<file path="src/rtl/reg_file_clr_if.sv">
// Bus bundle for reg_file_clr: write port, two read ports and the clear handshake.
interface reg_file_clr_if #(
    parameter int W     = 8,
    parameter int DEPTH = 8
);
    localparam int AW = $clog2(DEPTH);

    logic          we;
    logic [AW-1:0] waddr;
    logic [W-1:0]  wdata;
    logic [AW-1:0] raddr_a;
    logic [W-1:0]  rdata_a;
    logic [AW-1:0] raddr_b;
    logic [W-1:0]  rdata_b;
    logic          clear_req;
    logic          busy;
    logic          clear_done;
    logic          wr_drop;

    modport master (
        output we, waddr, wdata, raddr_a, raddr_b, clear_req,
        input  rdata_a, rdata_b, busy, clear_done, wr_drop
    );

    modport slave (
        input  we, waddr, wdata, raddr_a, raddr_b, clear_req,
        output rdata_a, rdata_b, busy, clear_done, wr_drop
    );
endinterface

</file>
<file path="src/rtl/reg_file_clr.sv">
// DEPTH x W register file: one write port, two registered read ports with
// write-through bypass, and a one-entry-per-cycle bulk clear behind busy.
module reg_file_clr #(
    parameter int  W     = 8,
    parameter int  DEPTH = 8,
    localparam int AW    = $clog2(DEPTH)
) (
    input  logic          clk,
    input  logic          reset_n,
    reg_file_clr_if.slave bus
);

    typedef enum logic [1:0] {IDLE, SWEEP, DONE} state_t;

    // Address range limits, sized so out-of-range codes compare correctly
    // when DEPTH is not a power of two.
    localparam logic [AW:0]   DEPTH_C  = (AW + 1)'(DEPTH);
    localparam logic [AW-1:0] LAST_PTR = AW'(DEPTH - 1);

    state_t        state_reg;
    state_t        state_next;
    logic [AW-1:0] ptr_reg;
    logic [W-1:0]  entry [DEPTH];
    logic [W-1:0]  rdata_a_reg;
    logic [W-1:0]  rdata_b_reg;
    logic [W-1:0]  rdata_a_next;
    logic [W-1:0]  rdata_b_next;
    logic          wr_drop_reg;
    logic          wr_accept;
    logic          ptr_last;

    assign ptr_last  = (ptr_reg == LAST_PTR);
    // A pending clear request outranks a write on the same edge.
    assign wr_accept = bus.we && (state_reg == IDLE) && !bus.clear_req &&
                       ({1'b0, bus.waddr} < DEPTH_C);

    // State register.
    always_ff @(posedge clk or negedge reset_n) begin
        if (!reset_n) state_reg <= IDLE;
        else          state_reg <= state_next;
    end

    // Next-state logic: IDLE -> SWEEP on request, SWEEP until last entry, one DONE cycle.
    always_comb begin
        state_next = state_reg;
        case (state_reg)
            IDLE:    if (bus.clear_req) state_next = SWEEP;
            SWEEP:   if (ptr_last)      state_next = DONE;
            DONE:                       state_next = IDLE;
            default:                    state_next = IDLE;
        endcase
    end

    // Output decode from state.
    always_comb begin
        bus.busy       = (state_reg != IDLE);
        bus.clear_done = (state_reg == DONE);
    end

    // Clear pointer: parked at 0 outside SWEEP, wraps at DEPTH-1 so unused codes are never visited.
    always_ff @(posedge clk or negedge reset_n) begin
        if (!reset_n)                ptr_reg <= '0;
        else if (state_reg == SWEEP) ptr_reg <= ptr_last ? '0 : ptr_reg + 1'b1;
        else                         ptr_reg <= '0;
    end

    genvar gi;
    generate
        for (gi = 0; gi < DEPTH; gi++) begin : g_entry
            // Entry storage: sweep zeroing, otherwise an accepted write.
            always_ff @(posedge clk or negedge reset_n) begin
                if (!reset_n)
                    entry[gi] <= '0;
                else if (state_reg == SWEEP && ptr_reg == AW'(gi))
                    entry[gi] <= '0;
                else if (wr_accept && bus.waddr == AW'(gi))
                    entry[gi] <= bus.wdata;
            end
        end
    endgenerate

    // Port A read data: zero while clearing or out of range, bypass a same-edge write.
    always_comb begin
        rdata_a_next = '0;
        if (state_reg == IDLE && ({1'b0, bus.raddr_a} < DEPTH_C)) begin
            if (wr_accept && bus.waddr == bus.raddr_a) rdata_a_next = bus.wdata;
            else                                       rdata_a_next = entry[bus.raddr_a];
        end
    end

    // Port B read data: same rules as port A.
    always_comb begin
        rdata_b_next = '0;
        if (state_reg == IDLE && ({1'b0, bus.raddr_b} < DEPTH_C)) begin
            if (wr_accept && bus.waddr == bus.raddr_b) rdata_b_next = bus.wdata;
            else                                       rdata_b_next = entry[bus.raddr_b];
        end
    end

    // Registered read data and the dropped-write pulse.
    always_ff @(posedge clk or negedge reset_n) begin
        if (!reset_n) begin
            rdata_a_reg <= '0;
            rdata_b_reg <= '0;
            wr_drop_reg <= 1'b0;
        end else begin
            rdata_a_reg <= rdata_a_next;
            rdata_b_reg <= rdata_b_next;
            wr_drop_reg <= bus.we && ((state_reg != IDLE) || bus.clear_req);
        end
    end

    assign bus.rdata_a = rdata_a_reg;
    assign bus.rdata_b = rdata_b_reg;
    assign bus.wr_drop = wr_drop_reg;

endmodule

</file>
<file path="src/flat_wrapper.sv">
// flat-port wrapper written by rule: the top's interface ports become plain ports
module reg_file_clr_flat 
#(
    parameter int  W     = 8,
    parameter int  DEPTH = 8,
    localparam int AW    = $clog2(DEPTH)
)
  (clk, reset_n, bus_we, bus_waddr, bus_wdata, bus_raddr_a, bus_raddr_b, bus_clear_req, bus_rdata_a, bus_rdata_b, bus_busy, bus_clear_done, bus_wr_drop);
  reg_file_clr_if #(.W(W), .DEPTH(DEPTH)) bus_i ();
  input  logic clk;
  input  logic reset_n;
  input wire logic [$bits(bus_i.we)-1:0] bus_we;
  input wire logic [$bits(bus_i.waddr)-1:0] bus_waddr;
  input wire logic [$bits(bus_i.wdata)-1:0] bus_wdata;
  input wire logic [$bits(bus_i.raddr_a)-1:0] bus_raddr_a;
  input wire logic [$bits(bus_i.raddr_b)-1:0] bus_raddr_b;
  input wire logic [$bits(bus_i.clear_req)-1:0] bus_clear_req;
  output wire logic [$bits(bus_i.rdata_a)-1:0] bus_rdata_a;
  output wire logic [$bits(bus_i.rdata_b)-1:0] bus_rdata_b;
  output wire logic [$bits(bus_i.busy)-1:0] bus_busy;
  output wire logic [$bits(bus_i.clear_done)-1:0] bus_clear_done;
  output wire logic [$bits(bus_i.wr_drop)-1:0] bus_wr_drop;
  assign bus_i.we = bus_we;
  assign bus_i.waddr = bus_waddr;
  assign bus_i.wdata = bus_wdata;
  assign bus_i.raddr_a = bus_raddr_a;
  assign bus_i.raddr_b = bus_raddr_b;
  assign bus_i.clear_req = bus_clear_req;
  assign bus_rdata_a = bus_i.rdata_a;
  assign bus_rdata_b = bus_i.rdata_b;
  assign bus_busy = bus_i.busy;
  assign bus_clear_done = bus_i.clear_done;
  assign bus_wr_drop = bus_i.wr_drop;
  reg_file_clr #(.W(W), .DEPTH(DEPTH)) u_core (.clk(clk), .reset_n(reset_n), .bus(bus_i));
endmodule
</file>
<file path="config.mk">
export PLATFORM = ihp-sg13g2
export DESIGN_NAME = reg_file_clr_flat
export DESIGN_NICKNAME = d
export VERILOG_FILES = /design/src/rtl/reg_file_clr_if.sv /design/src/rtl/reg_file_clr.sv /design/src/flat_wrapper.sv
export SDC_FILE = /design/constraint.sdc
export NUM_CORES = 1
export LEC_CHECK = 0
export ABC_AREA = 1
export BUFFER_PORTS_ARGS = -buffer_cell sg13g2_buf_2
export CAP_MARGIN = 20
export CORE_MARGIN = 24
export CORE_UTILIZATION = 32
export DETAILED_ROUTE_END_ITERATION = 8
export REMOVE_ABC_BUFFERS = 1
export SKIP_CTS_REPAIR_TIMING = 1
export SLEW_MARGIN = 25
export SYNTH_ARGS = -nofsm -noshare
export SYNTH_HDL_FRONTEND = slang
export SYNTH_SLANG_ARGS = --single-unit
</file>
<file path="constraint.sdc">
create_clock -name clk -period 1.25 [get_ports clk]
set_clock_uncertainty 0.15 [all_clocks]
set_input_delay 0.1875 -clock clk [delete_from_list [all_inputs] [get_ports clk]]
set_output_delay 0.1875 -clock clk [all_outputs]
set_load 0.03 [all_outputs]
</file>
<file path="ihp-sg13g2_excerpts/config.mk">
# Excerpt of ihp-sg13g2/config.mk
# A value set with ?= is a default, which the design's own settings replace.
export DONT_USE_CELLS += \
sg13g2_lgcp_1 \
sg13g2_sighold \
sg13g2_slgcp_1 \
sg13g2_dfrbp_2
export MIN_ROUTING_LAYER    ?= Metal2
export MAX_ROUTING_LAYER    ?= Metal5
</file>
<file path="ihp-sg13g2_excerpts/tech.lef">
# Excerpt of ihp-sg13g2/lef/sg13g2_tech.lef
LAYER Metal1
  TYPE ROUTING ;
  DIRECTION HORIZONTAL ;
  PITCH 0.42 ;
  WIDTH 0.16 ;
END Metal1
LAYER Metal2
  TYPE ROUTING ;
  DIRECTION VERTICAL ;
  PITCH 0.48 ;
  WIDTH 0.20 ;
END Metal2
LAYER Metal3
  TYPE ROUTING ;
  DIRECTION HORIZONTAL ;
  PITCH 0.42 ;
  WIDTH 0.20 ;
END Metal3
LAYER Metal4
  TYPE ROUTING ;
  DIRECTION VERTICAL ;
  PITCH 0.48 ;
  WIDTH 0.20 ;
END Metal4
LAYER Metal5
  TYPE ROUTING ;
  DIRECTION HORIZONTAL ;
  PITCH 0.42 ;
  WIDTH 0.20 ;
END Metal5
# Excerpt of ihp-sg13g2/lef/sg13g2_stdcell.lef
SITE CoreSite
  CLASS CORE ;
  SIZE 0.48 BY 3.78 ;
END CoreSite
</file>
<file path="ihp-sg13g2_excerpts/setRC.tcl">
# Excerpt of ihp-sg13g2/setRC.tcl
# kohm/um and pF/um, for estimates until the routed wires are extracted.
set_layer_rc -layer Metal2 -resistance 2.53519E-03 -capacitance 1.69121E-04
set_layer_rc -layer Metal3 -resistance 1.54329E-03 -capacitance 1.82832E-04
set_layer_rc -layer Metal4 -resistance 6.31424E-04 -capacitance 1.66454E-04
set_layer_rc -layer Metal5 -resistance 6.84051E-04 -capacitance 8.57431E-05
set_wire_rc -signal -resistance 2.07259E-03 -capacitance 1.73072E-04
set_wire_rc -clock -resistance 2.48603E-03 -capacitance 1.44812E-04
</file>
<file path="ihp-sg13g2_excerpts/cells.lib">
/* Excerpt of the cell library that the flow read, with its values unchanged. It holds, for a
   selection of cell families, the type with the most instances after synthesis of the first run.
   Some cells of the worst setup path after layout of the first run are included. Some of that
   path's arcs have their delay table, in full. Other cells, attributes and tables are omitted. */
/* ihp-sg13g2/lib/sg13g2_stdcell_typ_1p20V_25C.lib */
library (sg13g2_stdcell_typ_1p20V_25C) {
  delay_model : table_lookup;
  capacitive_load_unit (1,pf);
  leakage_power_unit : "1pW";
  time_unit : "1ns";
  voltage_unit : "1V";
  nom_temperature : 25;
  nom_voltage : 1.2;
  operating_conditions (sg13g2_stdcell_typ_1p20V_25C) {
    process : 1;
    temperature : 25;
    voltage : 1.2;
  }
  lu_table_template (TIMING_DELAY_7x7ds1) {
    variable_1 : input_net_transition;
    variable_2 : total_output_net_capacitance;
  }
  cell (sg13g2_buf_1) {
    area : 7.2576;
    cell_leakage_power : 110.317;
    pin (X) {
      direction : "output";
      function : "A";
    }
    pin (A) {
      direction : "input";
      capacitance : 0.00226339;
    }
  }
  cell (sg13g2_dfrbpq_1) {
    area : 48.9888;
    cell_leakage_power : 510.516;
    pin (Q) {
      direction : "output";
      function : "IQ";
    }
    pin (CLK) {
      direction : "input";
      capacitance : 0.00276968;
    }
    pin (D) {
      direction : "input";
      capacitance : 0.00141962;
    }
    pin (RESET_B) {
      direction : "input";
      capacitance : 0.00508666;
    }
    ff (IQ,IQN) {
      clear : "RESET_B'";
      clocked_on : "CLK";
      next_state : "D";
    }
  }
  cell (sg13g2_dfrbpq_2) {
    area : 50.8032;
    pin (Q) {
      direction : "output";
      function : "IQ";
      timing () {
        related_pin : "CLK";
        timing_sense : non_unate;
        timing_type : rising_edge;
        cell_fall (TIMING_DELAY_7x7ds1) {
          index_1 ("0.0186, 0.0966, 0.174, 0.3294, 0.6408, 1.263, 2.5074");
          index_2 ("0.001, 0.0468, 0.078, 0.1296, 0.216, 0.36, 0.6");
          values ( \
            "0.166796, 0.229169, 0.264228, 0.321604, 0.417295, 0.576601, 0.841756", \
            "0.204373, 0.266674, 0.301771, 0.359087, 0.454836, 0.614001, 0.879566", \
            "0.229688, 0.291984, 0.327085, 0.384473, 0.480137, 0.639458, 0.904642", \
            "0.266348, 0.328652, 0.363775, 0.42114, 0.516847, 0.676008, 0.941281", \
            "0.317347, 0.379652, 0.414753, 0.472102, 0.567793, 0.727, 0.992259", \
            "0.386113, 0.448498, 0.483598, 0.540978, 0.636648, 0.795895, 1.06114", \
            "0.47277, 0.535037, 0.570129, 0.627507, 0.723248, 0.882508, 1.14765" \
          );
        }
      }
    }
    pin (CLK) {
      direction : "input";
      capacitance : 0.00277906;
    }
    pin (D) {
      direction : "input";
      capacitance : 0.00142328;
    }
    pin (RESET_B) {
      direction : "input";
      capacitance : 0.00513072;
    }
    ff (IQ,IQN) {
      clear : "RESET_B'";
      clocked_on : "CLK";
      next_state : "D";
    }
  }
  cell (sg13g2_inv_1) {
    area : 5.4432;
    cell_leakage_power : 63.0032;
    pin (Y) {
      direction : "output";
      function : "!(A)";
    }
    pin (A) {
      direction : "input";
      capacitance : 0.00286745;
    }
  }
  cell (sg13g2_nand2_1) {
    area : 7.2576;
    cell_leakage_power : 81.2456;
    pin (Y) {
      direction : "output";
      function : "!(A*B)";
      timing () {
        related_pin : "B";
        timing_sense : negative_unate;
        timing_type : combinational;
        cell_rise (TIMING_DELAY_7x7ds1) {
          index_1 ("0.0186, 0.0966, 0.174, 0.3294, 0.6408, 1.263, 2.5074");
          index_2 ("0.001, 0.0234, 0.039, 0.0648, 0.108, 0.18, 0.3");
          values ( \
            "0.0264791, 0.090237, 0.133536, 0.204924, 0.324401, 0.523744, 0.855106", \
            "0.0522366, 0.133473, 0.178013, 0.249646, 0.36911, 0.568743, 0.899858", \
            "0.0659379, 0.1681, 0.217453, 0.29175, 0.411651, 0.610547, 0.942475", \
            "0.0840519, 0.222351, 0.284003, 0.369849, 0.497313, 0.699015, 1.03054", \
            "0.106256, 0.301444, 0.384298, 0.495999, 0.649235, 0.869541, 1.20945", \
            "0.131124, 0.403961, 0.522651, 0.673976, 0.877915, 1.15026, 1.53505", \
            "0.154918, 0.530652, 0.699457, 0.919187, 1.20134, 1.57142, 2.06205" \
          );
        }
      }
    }
    pin (A) {
      direction : "input";
      capacitance : 0.00288593;
    }
    pin (B) {
      direction : "input";
      capacitance : 0.00297812;
    }
  }
  cell (sg13g2_nor2_2) {
    area : 10.8864;
    pin (Y) {
      direction : "output";
      function : "!(A+B)";
      timing () {
        related_pin : "A";
        timing_sense : negative_unate;
        timing_type : combinational;
        cell_rise (TIMING_DELAY_7x7ds1) {
          index_1 ("0.0186, 0.0966, 0.174, 0.3294, 0.6408, 1.263, 2.5074");
          index_2 ("0.001, 0.0234, 0.039, 0.0648, 0.108, 0.18, 0.3");
          values ( \
            "0.0393946, 0.106203, 0.15156, 0.226241, 0.351065, 0.55913, 0.905332", \
            "0.0627281, 0.136898, 0.183051, 0.258155, 0.383367, 0.591488, 0.938075", \
            "0.0745904, 0.16073, 0.209575, 0.286174, 0.411712, 0.620061, 0.966714", \
            "0.0886413, 0.198483, 0.254663, 0.338018, 0.468399, 0.678387, 1.02547", \
            "0.103554, 0.253653, 0.325128, 0.424193, 0.570256, 0.792368, 1.14477", \
            "0.12346, 0.326083, 0.422011, 0.551189, 0.728166, 0.984079, 1.36435", \
            "0.151259, 0.4223, 0.551574, 0.725507, 0.961217, 1.27751, 1.72753" \
          );
        }
      }
    }
    pin (A) {
      direction : "input";
      capacitance : 0.00580332;
    }
    pin (B) {
      direction : "input";
      capacitance : 0.00560432;
    }
  }
}
</file>
[Word level (Yosys, flattened, before mapping)]
Cells that the tools add are included.
Operators by class
  muxes and demuxes: 31
  add/subtract/negate cells: 1
  magnitude comparators: 2
  reductions and logical operators: 36
  bitwise operators: 2
  equal/unequal tests: 20
Operator list (number)
  8-bit two-way mux: 24
  8-bit binary-select mux with 3-bit select: 2
  3-bit == test, second input constant: 8
  1-bit logical AND: 21
  2-bit nonzero test: 9
  3-bit by 2-bit == test with 1-bit output, second input constant: 4
  4-bit greater-or-equal comparator, second input constant: 2
  3-bit inverter with 4-bit output: 2
  3-bit by 1-bit == test with 1-bit output, second input constant: 2
  3-bit == test: 2
  3-bit zero test: 2
  3-bit two-way mux: 2
  2-bit two-way mux: 2
  2-bit one-hot mux with 2 select lines: 1
  3-bit by 1-bit adder with 3-bit output, second input constant: 1
  2-bit by 1-bit == test with 1-bit output, second input constant: 1
  2-bit == test, second input constant: 1
  2-bit zero test: 1
  2-bit by 1-bit inequality test with 1-bit output, second input constant: 1
  2-bit inequality test, second input constant: 1
  2-bit AND reduction: 1
  1-bit zero test: 1
  1-bit logical OR: 1
Storage, ports and cells
  bits of input ports: 21
  logic and storage cells: 105
  flip-flop bits (word level): 86

[Logic depth before layout (Yosys ltp)]
Gate-level depths: netlist of the first run.
  depth in word-level cells: 6
  mapped depth: 10
  depth with buffers taken out: 7

[Worst setup path after synthesis of the first run]
Ideal clock, no wire load.
  kind: register to register
  start: reg u_core.state_reg[0]
  end: reg u_core.entry[31] (netlist bit)
  path slack: 72 ps
  library setup time: 119 ps
  stages on the path, launching flop included: 10
  data arrival time: 909 ps
  data required time: 981 ps
  buffers on the path: 3
  cell sequence: dfrbpq_1 > nor2_2 > buf_8 > nand3_1 > buf_4 > nor3_2 > nor2b_1 > buf_4 > nand2_1 > nand2_1
Between the ends
  word-level cells in the longest chain between the ends: 5
RTL lines
  start: declaration: line reg_file_clr.sv:20  | state_t state_reg;
  start signal: assignment: line reg_file_clr.sv:40  | else state_reg <= state_next;
  2-bit zero test: line reg_file_clr.sv:34  | assign wr_accept = bus.we && (state_reg == IDLE) && !bus.clear_req &&
  1-bit logical AND (2 in a row): line reg_file_clr.sv:34
  1-bit logical AND: line reg_file_clr.sv:76  | else if (wr_accept && bus.waddr == AW'(gi))
  2-bit nonzero test (no line)
  end signal: indexed assignment: line reg_file_clr.sv:77  | entry[gi] <= bus.wdata;
  end: declaration: line reg_file_clr.sv:23  | logic [W-1:0] entry [DEPTH];
Parallel ways exist; a longest one is shown, timed or not.
A chain may end at the register's enable or synchronous reset.

[Worst setup path after layout of the first run]
  start: reg u_core.state_reg[0]
  end: reg u_core.rdata_a_reg[5], in the netlist u_core.bus.rdata_a[5]
Between the ends
  word-level cells in the longest chain between the ends: 6
RTL lines
  2-bit zero test (*): line reg_file_clr.sv:34, reg_file_clr.sv:85
  1-bit logical AND (2 in a row): line reg_file_clr.sv:34
  1-bit logical AND: line reg_file_clr.sv:86  | if (wr_accept && bus.waddr == bus.raddr_a) rdata_a_next = bus.wdata;
  8-bit two-way mux: line reg_file_clr.sv:86
  8-bit two-way mux (*): line reg_file_clr.sv:85  | if (state_reg == IDLE && ({1'b0, bus.raddr_a} < DEPTH_C)) begin
  named net u_core.rdata_a_next[5]: line reg_file_clr.sv:26  | logic [W-1:0] rdata_a_next;
  end signal: assignment: line reg_file_clr.sv:107  | rdata_a_reg <= rdata_a_next;
  end: declaration: line reg_file_clr.sv:24  | logic [W-1:0] rdata_a_reg;
The timed path passes the listed nets; every way through them passes the cells marked *.

[Use of the excerpt's cells after synthesis of the first run]
Cells by type
  nand2_1: number 273, total area 1981.3 um^2
  dfrbpq_1: number 86, total area 4213.0 um^2
  buf_1: number 32, total area 232.2 um^2
  inv_1: number 29, total area 157.9 um^2
  nor2_2: number 4, total area 43.5 um^2
  types not in the excerpt (15): number 267, total area 2496.6 um^2
  total: number 691, total area 9124.6 um^2

[Worst setup path after layout of the first run, arc by arc]
With extracted wires. A load is pins plus wire; the timer also models wire resistance, so a delay can differ from the table's value at that load.
Launch
  kind: register to register
  launch clock arrival: 0.2986 ns
Arc by arc
  dfrbpq_2: pins CLK -> Q, transitions rise -> fall, input wire delay 0.0000 ns, input transition 0.0282 ns, load capacitance 0.0182 pF, cell delay 0.1947 ns
  nor2_2: pins B -> Y, transitions fall -> rise, input wire delay 0.0003 ns, input transition 0.0407 ns, load capacitance 0.0120 pF, cell delay 0.0722 ns
  nand3_1: pins C -> Y, transitions rise -> fall, input wire delay 0.0002 ns, input transition 0.0678 ns, load capacitance 0.0108 pF, cell delay 0.1340 ns
  buf_8: pins A -> X, transitions fall -> fall, input wire delay 0.0001 ns, input transition 0.1106 ns, load capacitance 0.0665 pF, cell delay 0.1275 ns
  nor2_2: pins A -> Y, transitions fall -> rise, input wire delay 0.0020 ns, input transition 0.0419 ns, load capacitance 0.0145 pF, cell delay 0.0877 ns
  nand2_2: pins B -> Y, transitions rise -> fall, input wire delay 0.0002 ns, input transition 0.0812 ns, load capacitance 0.0363 pF, cell delay 0.1372 ns
  nand2_1: pins B -> Y, transitions fall -> rise, input wire delay 0.0004 ns, input transition 0.1223 ns, load capacitance 0.0139 pF, cell delay 0.1073 ns
  nor2b_1: pins A -> Y, transitions rise -> fall, input wire delay 0.0004 ns, input transition 0.0844 ns, load capacitance 0.0060 pF, cell delay 0.0559 ns
  nor2_1: pins B -> Y, transitions fall -> rise, input wire delay 0.0001 ns, input transition 0.0370 ns, load capacitance 0.0027 pF, cell delay 0.0513 ns
At the end point
  data arrival time: 1.2702 ns
  data required time: 1.2835 ns
  path slack: 0.0133 ns

==> results of run 1 <==
## through the flow
stage / worst slack (ns) / TNS, ns / utilization (%) / hold WS, ns / power, mW
after floorplan: -0.407 / -25.08 / - / 0.117 / 5.90
after global placement: 0.0178 / 0 / 35.8 / 0.143 / 6.68
after detailed placement: 0.00167 / 0 / 35.8 / 0.148 / 6.70
after CTS: -0.0761 / -0.0761 / 38.7 / -0.122 / 9.56
after global routing: -0.0485 / -0.250 / 39.7 / 0.0566 / 10.0
final: 0.0133 / 0 / 39.7 / 0.0554 / 9.58
## final cells by class
cell class                      count  share of cell area [%]
Clock buffer                       17                    6.73
Sequential cell                    86                    37.9
Inverter                           30                    1.48
Timing Repair Buffer              140                    14.2
Multi-Input combinational cell    528                    39.2
Clock inverter                     10                   0.489
## worst paths after layout
kind                       depth (start not counted)  slack (ns)               endpoint
max in group asynchronous                          4        0.28       u_core.entry[32]
min                                                3        0.06       u_core.entry[51]
min reg2reg                                        2        0.16       u_core.entry[26]
min in group asynchronous                          2        0.37       u_core.entry[61]
max reg2reg                                        8        0.01  u_core.bus.rdata_a[5]
max                                                8        0.01  u_core.bus.rdata_a[5]
## critical path: stages, from the launching register on
cell	delay, ns
dfrbpq_2	0.19
nor2_2	0.07
nand3_1	0.13
buf_8	0.13
nor2_2	0.09
nand2_2	0.14
nand2_1	0.11
nor2b_1	0.06
nor2_1	0.05
## cells by family after synthesis
family	share of synthesized area [%]
buffers and inverters	6.30
AND/OR/NAND/NOR	43.8
AO/OA/AOI/OAI	2.78
XOR/XNOR	0.954
flip-flops	46.2
## cells in the final DEF, fill, tap and decap left out, types with 18 or more instances in the layout
master      n
buf_1      31
buf_2      73
buf_8      18
dfrbpq_1   85
inv_1      39
nand2_1   269
nand3_1   159
nor2_1     23
nor2b_1    19
o21ai_1    26
## per-layer routing
layer	part of all wire [%]	up-vias	wire length [microns]	global-route usage, %
Metal1	-	2522	-	-
Metal2	45	2197	9770	13.9
Metal3	49	151	10600	11.1
Metal4	5.5	2	1200	0.278
Metal5	0.17	-	36	0
## where the power goes
| group | total [mW] | switching, mW | internal, mW |
|---|---|---|---|
| logic | 1.74 | 1.04 | 0.698 |
| registers | 5.01 | 0.354 | 4.65 |
| clock network | 2.84 | 0.895 | 1.94 |
| total | 9.58 | 2.29 | 7.29 |
==> results.ini, run 1 <==
[status]
status=finished with violations
violations=fanout limit

[setup_path]
worst_setup_path_start_kind=register
crit_type=register to register
r2r_start=u_core.state_reg[0]
required_ns=1.28
worstSetupEndpointType=register
worst_ep_arrival_time_ns=1.27
timing.critical_path.from=u_core.state_reg[0]
crit_fanout=8

[power]
static-leakage-power_nw=1120
powerDensity_mw_per_mm2=861
peakVddDrop_v=0.0229

[placement]
hpwlAfterDp_microns=17300
gp_congestion=0.523
place_inst=770
dpl_cell_area_sq_mm=0.0100
portBuffers=39

[floorplan]
coreArea_sq_mm=0.0280
ioPinCount=40
die_height_microns=217
start_util_pct=32.6
die_x_microns=217
tapCellCount=0
dieArea_sq_mm=0.0470
num_rows=44

[layout]
drive_above_1_share_pct=17.0
syn_to_final_growth_pct=22.0
final_area_sq_mm=0.0111
largest_register_ff_count=64
fill_cells=1774
finalNetCount=824
stdcell_count=811
seq_area_sq_mm=0.00421
multi_input_area_sq_mm=0.00437
diodes=0

[routing]
drc=0
drt-initial-drc-count=223
wl_per_cell_microns=26.7
wl_microns=21600
via_per_inst=6.01
vias=4872
first_pass_iters=5
ant_nets=0

[clock_network]
clk_pin_slew_ns=0.03
numClockSinks=86
root_buffer=buf_8
clk_path_buf_depth=2
clk_latency_ns=0.30
htreeDepth=4
numCtsBuffers=17
cts_tree=built

[sta]
layout_min_cycle_time_ns=1.24
rsz0062_at_grt=yes
timing.slew.headroom_pct=91.3
hold_viol=0
min_period_over_period_pct=98.9
max_freq_mhz=809
finalMaxSlewViolations=0
worst_pin_slew_ns=0.219
setup_viol=0
drv_fanout=1

[synth]
yosysWarnings=1
syn-instance-count=691
syn_area_sq_mm=0.00912
synth_ff_type=dfrbpq_1
avgSynthCellArea_sq_um=13.2
synth_area_leader_cell=dfrbpq_1
yosys-top-cells-area=dfrbpq_1 46%, nand2_1 22%, nand3_1 16%, o21ai_1 2.6%, buf_1 2.5%
synth_cell_types=20
yosysMostFrequentCell=nand2_1
synth_top_area_share_pct=46.2
seq_area_frac_synth_pct=46.2
synth_common_cells=273 x nand2_1, 159 x nand3_1, 86 x dfrbpq_1, 32 x buf_1, 29 x inv_1
yosys_register_bits=86

[hold_path]
hp-class=primary input to register
hold_path.startpoint=bus_wdata[3]

[global_route]
grt_max_degree=17
gr-total-overflow=0
grt_pass1_vias=4875
grt_pass1_wl_microns=32900
antenna_found_initial=0
track_usage_pct=6.25

[flow_run]
cap_violations=0

No activity file was read; power rests on OpenSTA's default activity.
==> run 2, diff against run 1 <==
Settings changed: SETUP_SLACK_MARGIN set to 0.05.
==> results.ini, run 2 (synthesized netlist as in run 1, its figures left out) <==
[sta]
hold_viol=0
rsz0062_at_grt=yes
layout_min_cycle_time_ns=1.21
setup_viol=0
min_period_over_period_pct=97.1
max_freq_mhz=824
finalMaxSlewViolations=0
timing.slew.headroom_pct=90.5
holdWs_ns=0.0555
drv_fanout=1
worst_pin_slew_ns=0.238

[layout]
largest_register_ff_count=64
finalNetCount=826
diodes=0
drive_above_1_share_pct=21.9
syn_to_final_growth_pct=25.1
layout_commonest_cell=nand2_1
final_area_sq_mm=0.0114
layout_common_cells=247 x nand2_1, 159 x nand3_1, 85 x dfrbpq_1
stdcell_count=813

[routing]
ant_nets=0
via_per_inst=6.07
drt-initial-drc-count=296
first_pass_iters=4
vias=4933
wl_metal3_microns=10700
wl_per_cell_microns=26.9
wl_microns=21800
wl_metal2_microns=10000
drc=0
wl_metal4_microns=1110

[setup_path]
worst_ep_arrival_time_ns=1.25
crit_fanout=8
reg2reg_to=u_core.bus.rdata_a[1]
reg2reg_slack_ns=0.04
required_ns=1.28
crit_type=register to register
reg2reg_depth=9
r2r_start=u_core.state_reg[0]
timing.critical_path.from=u_core.state_reg[0]
worstSetupEndpoint=u_core.bus.rdata_a[1]
worst_setup_path_start_kind=register
worstSetupEndpointType=register

[floorplan]
die_height_microns=217
die_x_microns=217
dieArea_sq_mm=0.0470
num_rows=44
ioPinCount=40
tapCellCount=0
coreArea_sq_mm=0.0280
start_util_pct=32.6

[clock_network]
cts_tree=built
numCtsBuffers=17
clk_path_buf_depth=2
clk_pin_slew_ns=0.03
numClockSinks=86
clk_latency_ns=0.30
root_buffer=buf_8
htreeDepth=4

[hold_path]
hp-class=primary input to register

[placement]
place_inst=770
gp_congestion=0.523
hpwlAfterDp_microns=17300
dpl_cell_area_sq_mm=0.0100
portBuffers=39

[global_route]
grt_max_degree=17
gr-total-overflow=0
grt_pass1_vias=4875
antenna_found_initial=0
grt_pass1_wl_microns=32900
track_usage_pct=6.25

[flow_run]
cap_violations=0

[status]
status=finished with violations
violations=fanout limit

[power]
peakVddDrop_v=0.00959
powerDensity_mw_per_mm2=854
static-leakage-power_nw=1110

-- run 2: changes by cell type in the layout (fill, tap and decap cells not counted), moves of 4 or more --
cell / before / now
buf_2: 73 / 69
buf_8: 18 / 27
nand2_1: 269 / 247
nand2_2: 8 / 30
nor2b_1: 19 / 11
nor2b_2: 2 / 10
-- run 2: metal layers --
layer | global-route usage [%] | part of all wire, % | vias to the layer above
Metal5 | 0 | 0.073 | -
Metal2 | 13.9 | 46 | 2230
Metal4 | 0.278 | 5.1 | 2
Metal3 | 11.1 | 49 | 167
Metal1 | - | - | 2534
-- run 2: cell type report --
type,count,area [sq um]
Clock inverter,10,54.4
Sequential cell,86,4210
Inverter,30,169
Clock buffer,17,749
Fill cell,1761,16600
Timing Repair Buffer,142,1730
Multi-Input combinational cell,528,4490
-- run 2: report_power, final --
part,switching (mW),internal (mW)
Combinational,1.08,0.792
Sequential,0.376,4.65
Clock,0.895,1.94
Total,2.35,7.39
-- run 2: stage by stage --
stage	TNS [ns]	power, mW	setup slack, ns	util [%]
2_1_floorplan	-25.08	5.90	-0.407	-
3_3_place_gp	0	6.68	0.0178	35.8
3_5_place_dp	0	6.70	0.00167	35.8
4_1_cts	-0.0761	9.56	-0.0761	38.7
5_1_grt	-0.0335	10.2	-0.0172	40.7
6_report	0	9.74	0.0366	40.7
-- run 2: how the worst min path moves through the flow --
stage	start	cells after the start	to
final	bus_wdata[3]	3	u_core.entry[11]
after global routing	bus_wdata[3]	3	u_core.entry[59]
after CTS	bus_we	3	u_core.bus.wr_drop
after detailed placement	u_core.entry[26]	2	u_core.entry[26]
after global placement	u_core.entry[26]	2	u_core.entry[26]
after floorplan	bus_we	2	u_core.bus.wr_drop
-- run 2: worst max-delay path: stages, from the launching register on --
cell      delay (ns)
dfrbpq_2        0.20
nor2_2          0.07
nand3_1         0.13
buf_8           0.13
nor2_2          0.10
nand2_2         0.09
buf_8           0.10
nand2_2         0.05
nor2b_2         0.05
nor2_2          0.05
==> run 3, diff against run 2 <==
Settings changed: PLACE_DENSITY set to 0.53, REMOVE_ABC_BUFFERS 1 to not set, SETUP_SLACK_MARGIN 0.05 to not set.
==> results.ini, run 3 (synthesized netlist as in run 1, its figures left out) <==
[clock_network]
numClockSinks=86
clk_latency_ns=0.30
cts_tree=built
htreeDepth=4
clk_pin_slew_ns=0.03
clk_path_buf_depth=2
root_buffer=buf_8
numCtsBuffers=17

[layout]
multi_input_area_sq_mm=0.00437
fill_cells=1819
layout_common_cells=267 x nand2_1, 159 x nand3_1, 86 x dfrbpq_1
drive_above_1_share_pct=16.5
layout_commonest_cell=nand2_1
seq_area_sq_mm=0.00421
largest_register_ff_count=64
syn_to_final_growth_pct=21.4
finalNetCount=827
diodes=0

[power]
cell_internal_pwr_mw=7.27
clock_power_share_pct=29.5
p_switching_mw=2.34
switching_share_pct=24.3
comb_power_share_pct=18.3
powerDensity_mw_per_mm2=868
total_power_mw=9.61
p_seq_share_pct=52.2
static-leakage-power_nw=1110
peakVddDrop_v=0.0267

[sta]
max_freq_mhz=822
worst_pin_slew_ns=0.232
drv_fanout=1
finalMaxSlewViolations=0
timing.slew.headroom_pct=90.7
layout_min_cycle_time_ns=1.22
holdWs_ns=0.000518
hold_viol=0
setup_viol=0
tns_ns=0
min_period_over_period_pct=97.3
rsz0062_at_grt=yes

[global_route]
track_usage_pct=6.83
grt_max_degree=17
grt_pass1_vias=4981
antenna_found_initial=0
grt_pass1_wl_microns=35900
gr-total-overflow=0

[floorplan]
dieArea_sq_mm=0.0470
start_util_pct=32.6
ioPinCount=40
die_x_microns=217
num_rows=44
coreArea_sq_mm=0.0280
die_height_microns=217
tapCellCount=0

[setup_path]
worstSetupEndpointType=register
cp_slowest_cell=dfrbpq_1
required_ns=1.28
cpLargestDelayFamily=simple AND/OR/NAND/NOR gates
crit_fanout=8
crit_type=register to register
worst_setup_path_start_kind=register
cp.buffers_inverters=2
crit_chain=nor2_2 > nand3_1 > buf_4 > nor3_2 > buf_2 > nand3_1 > nand2_1
cpPeakStageDelay_ns=0.20
path_common_cell=nand3_1
worst_ep_arrival_time_ns=1.25

[flow_run]
cap_violations=0

[placement]
portBuffers=39
gp_congestion=0.555
hpwlAfterDp_microns=19000

[routing]
wl_microns=23900
ant_nets=0
drt-initial-drc-count=279
first_pass_iters=5
via_per_inst=6.15
drc=0
vias=5003
wl_per_cell_microns=29.3

[status]
status=finished with violations
violations=fanout limit

[synth]
syn-num-nets=712

[hold_path]
hp-class=primary input to register

==> run 3: cell count changes in the layout (fill, tap and decap cells not counted), sizes merged <==
cell and change:
dlygate4sd3 -5, buf +6
==> run 3: layer usage <==
| metal | GRT usage, % | wire [microns] | share of wire (%) | up-vias |
|---|---|---|---|---|
| Metal4 | 0.269 | 978 | 4.1 | 2 |
| Metal3 | 11.5 | 11200 | 47 | 159 |
| Metal1 | - | - | - | 2526 |
| Metal5 | 0 | 7 | 0.029 | - |
| Metal2 | 16.1 | 11700 | 49 | 2316 |
==> run 3: area by class of cell <==
| class | instances | area share [%] |
|---|---|---|
| Inverter | 30 | 1.49 |
| Clock buffer | 17 | 6.76 |
| Clock inverter | 10 | 0.491 |
| Timing Repair Buffer | 143 | 13.8 |
| Multi-Input combinational cell | 528 | 39.4 |
| Sequential cell | 86 | 38.0 |
==> run 3: worst reg2reg max path, delay by kind of cell, from the launching register on <==
family	cells	stage delay, ns
simple gates	5	0.47
buf+inv	2	0.28
flops	1	0.20
==> run 3: power by group through the flow <==
stage | logic [mW] | registers, mW | clock network, mW
floorplan | 1.07 | 4.97 | 0
global placement | 1.69 | 5.05 | 0
detailed placement | 1.71 | 5.05 | 0
CTS | 1.71 | 5.02 | 2.89
global route | 1.97 | 5.08 | 2.99
finish | 1.76 | 5.02 | 2.84
==> run 3: worst paths after layout <==
kind	slack, ns	end	start	cells after the start
worst max-delay path	0.03	u_core.entry[30]	u_core.state_reg[0]	7
worst min-delay path	0.0005	u_core.entry[27]	bus_wdata[3]	3
worst max register to register	0.03	u_core.entry[30]	u_core.state_reg[0]	7
worst min register to register	0.15	u_core.entry[4]	u_core.entry[4]	2
max in group asynchronous	0.22	u_core.bus.rdata_b[5]	reset_n	4
min in group asynchronous	0.35	u_core.ptr_reg[2]	reset_n	2
==> run 3: through the flow <==
stage / setup WS (ns) / utilization, % / instance area [sq um] / cells
2_1_floorplan: 0.0720 / - / 9120 / 691
3_3_place_gp: -0.0657 / 35.9 / 10100 / 776
3_5_place_dp: -0.0616 / 35.9 / 10100 / 776
4_1_cts: -0.0407 / 38.8 / 10900 / 803
5_1_grt: -0.0613 / 39.5 / 11100 / 814
6_report: 0.0337 / 39.5 / 11100 / 814
